$ cat src/rtl/interrupt_controller.sv
// Interrupt controller: latches source rising edges into IF, masks them with
// IE, and presents the highest-priority pending request and its vector to the
// CPU when the master enable IME is set.
module interrupt_controller #(
   parameter logic [15:0] IF_ADDR     = 16'hFF0F,
   parameter logic [15:0] IE_ADDR     = 16'hFFFF,
   parameter logic [15:0] VECTOR_BASE = 16'h0040
) (
   input  logic        clock,
   input  logic        reset,
   input  logic        vblank_int,
   input  logic        lcdc_int,
   input  logic        timer_int,
   input  logic        serial_int,
   input  logic        joypad_int,
   input  logic [15:0] addr,
   input  logic [7:0]  data_in,
   input  logic        wren,
   output logic [7:0]  data_out,
   output logic        reg_sel,
   input  logic        ime_set,
   input  logic        ime_clear,
   output logic        int_req,
   output logic [15:0] int_vector,
   input  logic        int_ack,
   output logic        int_pending
);

   logic [4:0] lines;
   logic [4:0] src_q;
   logic [4:0] src_d;
   logic       armed;
   logic [4:0] src_rise;
   logic [4:0] if_flags;
   logic [4:0] if_next;
   logic [7:0] ie_reg;
   logic       ime;
   logic       ime_next;
   logic [4:0] active;
   logic [3:0] pick;
   logic       sel_vld;
   logic [2:0] sel_idx;
   logic [4:0] sel_mask;
   logic       ack_take;

   // Lowest set bit wins; result is {valid, index}.
   function automatic logic [3:0] pick_lowest(input logic [4:0] p);
      logic [3:0] r;
      r = 4'b0000;
      for (int i = 4; i >= 0; i--) begin
         if (p[i]) r = {1'b1, 3'(i)};
      end
      return r;
   endfunction

   assign lines = {joypad_int, serial_int, timer_int, lcdc_int, vblank_int};

   // Source sampling. The first sample after reset seeds both stages, so a
   // line already high when reset releases is taken as the baseline and does
   // not count as a rising edge.
   always_ff @(posedge clock) begin
      if (reset) begin
         src_q <= 5'b0;
         src_d <= 5'b0;
         armed <= 1'b0;
      end else begin
         src_q <= lines;
         src_d <= armed ? src_q : lines;
         armed <= 1'b1;
      end
   end

   assign src_rise = src_q & ~src_d;

   // Priority selection over enabled, flagged sources (IE[7:5] never take part).
   always_comb begin
      active   = if_flags & ie_reg[4:0];
      pick     = pick_lowest(active);
      sel_vld  = pick[3];
      sel_idx  = pick[2:0];
      sel_mask = sel_vld ? (5'b00001 << sel_idx) : 5'b00000;
   end

   assign int_pending = |active;
   assign int_req     = ime & int_pending;
   assign int_vector  = sel_vld ? (VECTOR_BASE + {10'b0, sel_idx, 3'b000}) : 16'h0000;
   assign ack_take    = int_ack & int_req;

   // IF next value: CPU write, then acknowledge clear, then source edges, so a
   // new edge is never lost to a simultaneous write or ack.
   always_comb begin
      if_next = if_flags;
      if (wren && (addr == IF_ADDR)) if_next = data_in[4:0];
      if (ack_take) if_next = if_next & ~sel_mask;
      if_next = if_next | src_rise;
   end

   // IME next value: clear beats set, and taking an interrupt always clears.
   always_comb begin
      ime_next = ime;
      if (ime_set) ime_next = 1'b1;
      if (ime_clear) ime_next = 1'b0;
      if (ack_take) ime_next = 1'b0;
   end

   // Architectural register state.
   always_ff @(posedge clock) begin
      if (reset) begin
         if_flags <= 5'b0;
         ie_reg   <= 8'h00;
         ime      <= 1'b0;
      end else begin
         if_flags <= if_next;
         ime      <= ime_next;
         if (wren && (addr == IE_ADDR)) ie_reg <= data_in;
      end
   end

   // Register read port, unmapped addresses float high.
   always_comb begin
      reg_sel  = (addr == IF_ADDR) || (addr == IE_ADDR);
      data_out = 8'hFF;
      if (addr == IF_ADDR) data_out = {3'b111, if_flags};
      else if (addr == IE_ADDR) data_out = ie_reg;
   end

endmodule

$ cat config.mk
export PLATFORM = ihp-sg13g2
export DESIGN_NAME = interrupt_controller
export DESIGN_NICKNAME = d
export VERILOG_FILES = /design/src/rtl/interrupt_controller.sv
export SDC_FILE = /design/constraint.sdc
export NUM_CORES = 1
export LEC_CHECK = 0
export BUFFER_PORTS_ARGS = -buffer_cell sg13g2_buf_2
export CAP_MARGIN = 40
export CORE_ASPECT_RATIO = 1.5
export CORE_UTILIZATION = 30
export CTS_CLUSTER_DIAMETER = 80
export CTS_CLUSTER_SIZE = 8
export DETAILED_ROUTE_END_ITERATION = 16
export HOLD_SLACK_MARGIN = 0.06
export PLACE_DENSITY = 0.58
export SLEW_MARGIN = 20
export SYNTH_ARGS = -nofsm -noshare
export SYNTH_HDL_FRONTEND = slang
export SYNTH_SLANG_ARGS = --single-unit
$ cat constraint.sdc
create_clock -name clock -period 1.1 [get_ports clock]
set_input_delay 0.165 -clock clock [delete_from_list [all_inputs] [get_ports clock]]
set_output_delay 0.165 -clock clock [all_outputs]
set_load 0.03 [all_outputs]
==> results.md <==
* Startpoint Class: input pin
* Iter 0 DRT Violations at 80
* Average wire per standard cell at 20.3 µm
* Max FFs per register at 8
* Worst EP required at 940 ps
* Initial antenna violation count at 0
* Mean Syn Cell Area at 14.8 µm²
* Core Area at 8100 µm²
* Switching pwr at 0.292 mW
* Pins Over Slew Limit at 0
* Total number of vias at 1,319
* Area leader, netlist: dfrbpq_1
* Number of vias per cell at 4.81
* Sequential share of power at 0.707
* Layout Cells excl Fill at 274
* Clk slew on worst S/H paths at 50 ps
* Hold WS at 130 ps
* Final Total Pwr at 1.81 mW
* CP delay by family, top: buffers and inverters
* Synth Register Bits at 25
* Starting Density at 0.306
* Critical path arrival at 990 ps
* DP Worst Slack at -164 ps
* Combinational power share at 0.086
* Top post-synthesis cells by area: dfrbpq_1 49%, nand2_1 7.6%, a21oi_1 7.0%
* Synth warn at 1
* Initial DRT Pass Iterations at 4
* Global placement routability congestion at 0.548
* Nets@finish at 308
* CTS Sinks at 25
* Leakage power total at 294 nW
* Ports at 62
* Yosys cell types at 25
* Overall die area at 16,000 µm²
* Proportion of netlist area held by the largest area contributor at 0.494
* Crit share post-route at 1.05
* Clock network power share at 0.207
* CTS tree: built
* Clock skew at 5.04 ps
* # hold bufs at CTS at 0
* Crit path largest cell delay at 180 ps
* CTS H-tree lvls at 2
* FF-to-FF path depth at 7
* Hold WC Path Type: input pin to flip-flop
* Sw Share at 0.161
* Register area share after synthesis at 0.494
* Worst Tran Pin Value at 203 ps
* Slew headroom at 0.919
* WS Path Type: input pin to output pin
* Commonest cells after routing, fill and taps aside: 47 x buf_2, 26 x nand2_1, 25 x tiehi
* Placed insts at 251
* WHS Path Cells at 2
* Crit-path slowest cell: nor4_2
* Tapcell count at 0
* Internal power at 1.52 mW
* Crit path cell chain: buf_16, nand4_1, buf_2, nor4_2, buf_2, a22oi_1, buf_2
* PortBufs at 49
* Setup total negative slack at -271 ps
* Final WL at 5560 µm
* P per Cell Area at 507 nW/µm²
* Crit end category: output pin
* RSZ-0062 raised after global routing: true
* Cell area after layout at 3570 µm²
* Root buffer cell: buf_4
* Die width at 109 µm
* Hold Vio Cnt, Final at 0
* Status: finished with violations
* # setup viols final at 7
* Critical Path Fanout Max at 6
* CTS Buf Count at 5
* R2r setup slk at 90 ps
* Largest net degree at the start of global routing at 9
* Crit path time final at 1160 ps
* Number of diodes at 0
* Post-DP Area at 3200 µm²
* CTS Buffer Depth at 2
* Max-cap viol count at 0
* Later-pin clock latency in the skew report at 190 ps
* Main synth FF type: dfrbpq_1
* Cells after synthesis at 167
* Layout Utilization at 0.441
* Max-fanout violation count at 0
* First-pass GRT wire length at 8620 µm
* CP most frequent cell: buf_2
* Worst vdd ir at 0.00518 V
* Share of layout cells above drive strength 1 at 0.281
* Layout area overhead at 44.1%
* Levels on crit path at 7
* Post-DP HPWL at 4450 µm
* GRT Total Usage at 0.0496
* Grt ovf at 0
* DRC violations left at 0
* Vias in the first global route at 1,326
* Cell Rows at 29
* Failing checks: negative setup slack
* Most common cell after layout, fill and taps aside: buf_2
* Cell Area, Synth at 2480 µm²
* CP bufs+invs at 4
* Final worst slack at -57.1 ps
* Max Fclk at 864 MHz
* Die Ht at 146 µm
* DRT antenna net count at 0
## power groups by stage
stage | Combinational [mW] | Clock (mW) | Sequential (mW)
global placement | 0.139 | 0 | 1.29
CTS | 0.153 | 0.394 | 1.28
floorplan | 0.0892 | 0 | 1.29
global route | 0.174 | 0.436 | 1.28
finish | 0.156 | 0.374 | 1.28
detailed placement | 0.139 | 0 | 1.29
## final cells by class
cell class | count | area, µm²
tie | 37 | 269
fill | 537 | 4530
inverter | 15 | 81.6
clock buffer | 5 | 72.6
sequential | 25 | 1230
clock inverter | 3 | 16.3
timing repair buffer | 83 | 858
multi-input combinational | 106 | 1040
## synth_stat cells (5+ instances only)
master,number
nand2_1,26
dfrbpq_1,25
a21oi_1,19
buf_1,18
inv_1,15
nand2b_1,8
nor2_1,7
nor3_1,7
a21o_1,6
a22oi_1,6
mux2_1,5
nor2b_1,5
## routing by layer
metal,global-route usage,vias to the layer above,routed length (µm)
Metal1,-,738,-
Metal2,0.137,569,3280
Metal3,0.0704,12,2190
Metal4,0,0,86
Metal5,0,-,0
## worst register-to-register path, stage by stage (launching register included)
cell and delay, ps:
dfrbpq_2 210, a22oi_1 160, nand3_1 150, buf_2 120, buf_1 70, buf_1 60, buf_1 70, a21oi_2 50
## path summary, 6_finish.rpt
check | start | to
worst max-delay path | addr[3] | data_out[0]
worst min-delay path | vblank_int | src_q[0]
worst max register to register | ie_reg[3] | ime
worst min register to register | src_q[0] | src_d[0]
## cells by family after synthesis
logic type / share of synthesized area
buffers and inverters: 0.0893
multiplexers: 0.0366
flip-flops: 0.494
other: 0.00586
AO/OA/AOI/OAI: 0.130
AND/OR/NAND/NOR: 0.244
## timing repair
item | in CTS | in global routing
gates resized for setup | 18 | 8
setup endpoints to repair | 13 | 18
endpoints found under the hold margin | 0 | 0
pin swaps | 9 | 7
setup buffers | 7 | 8
Power figures use the tool's default switching activity.
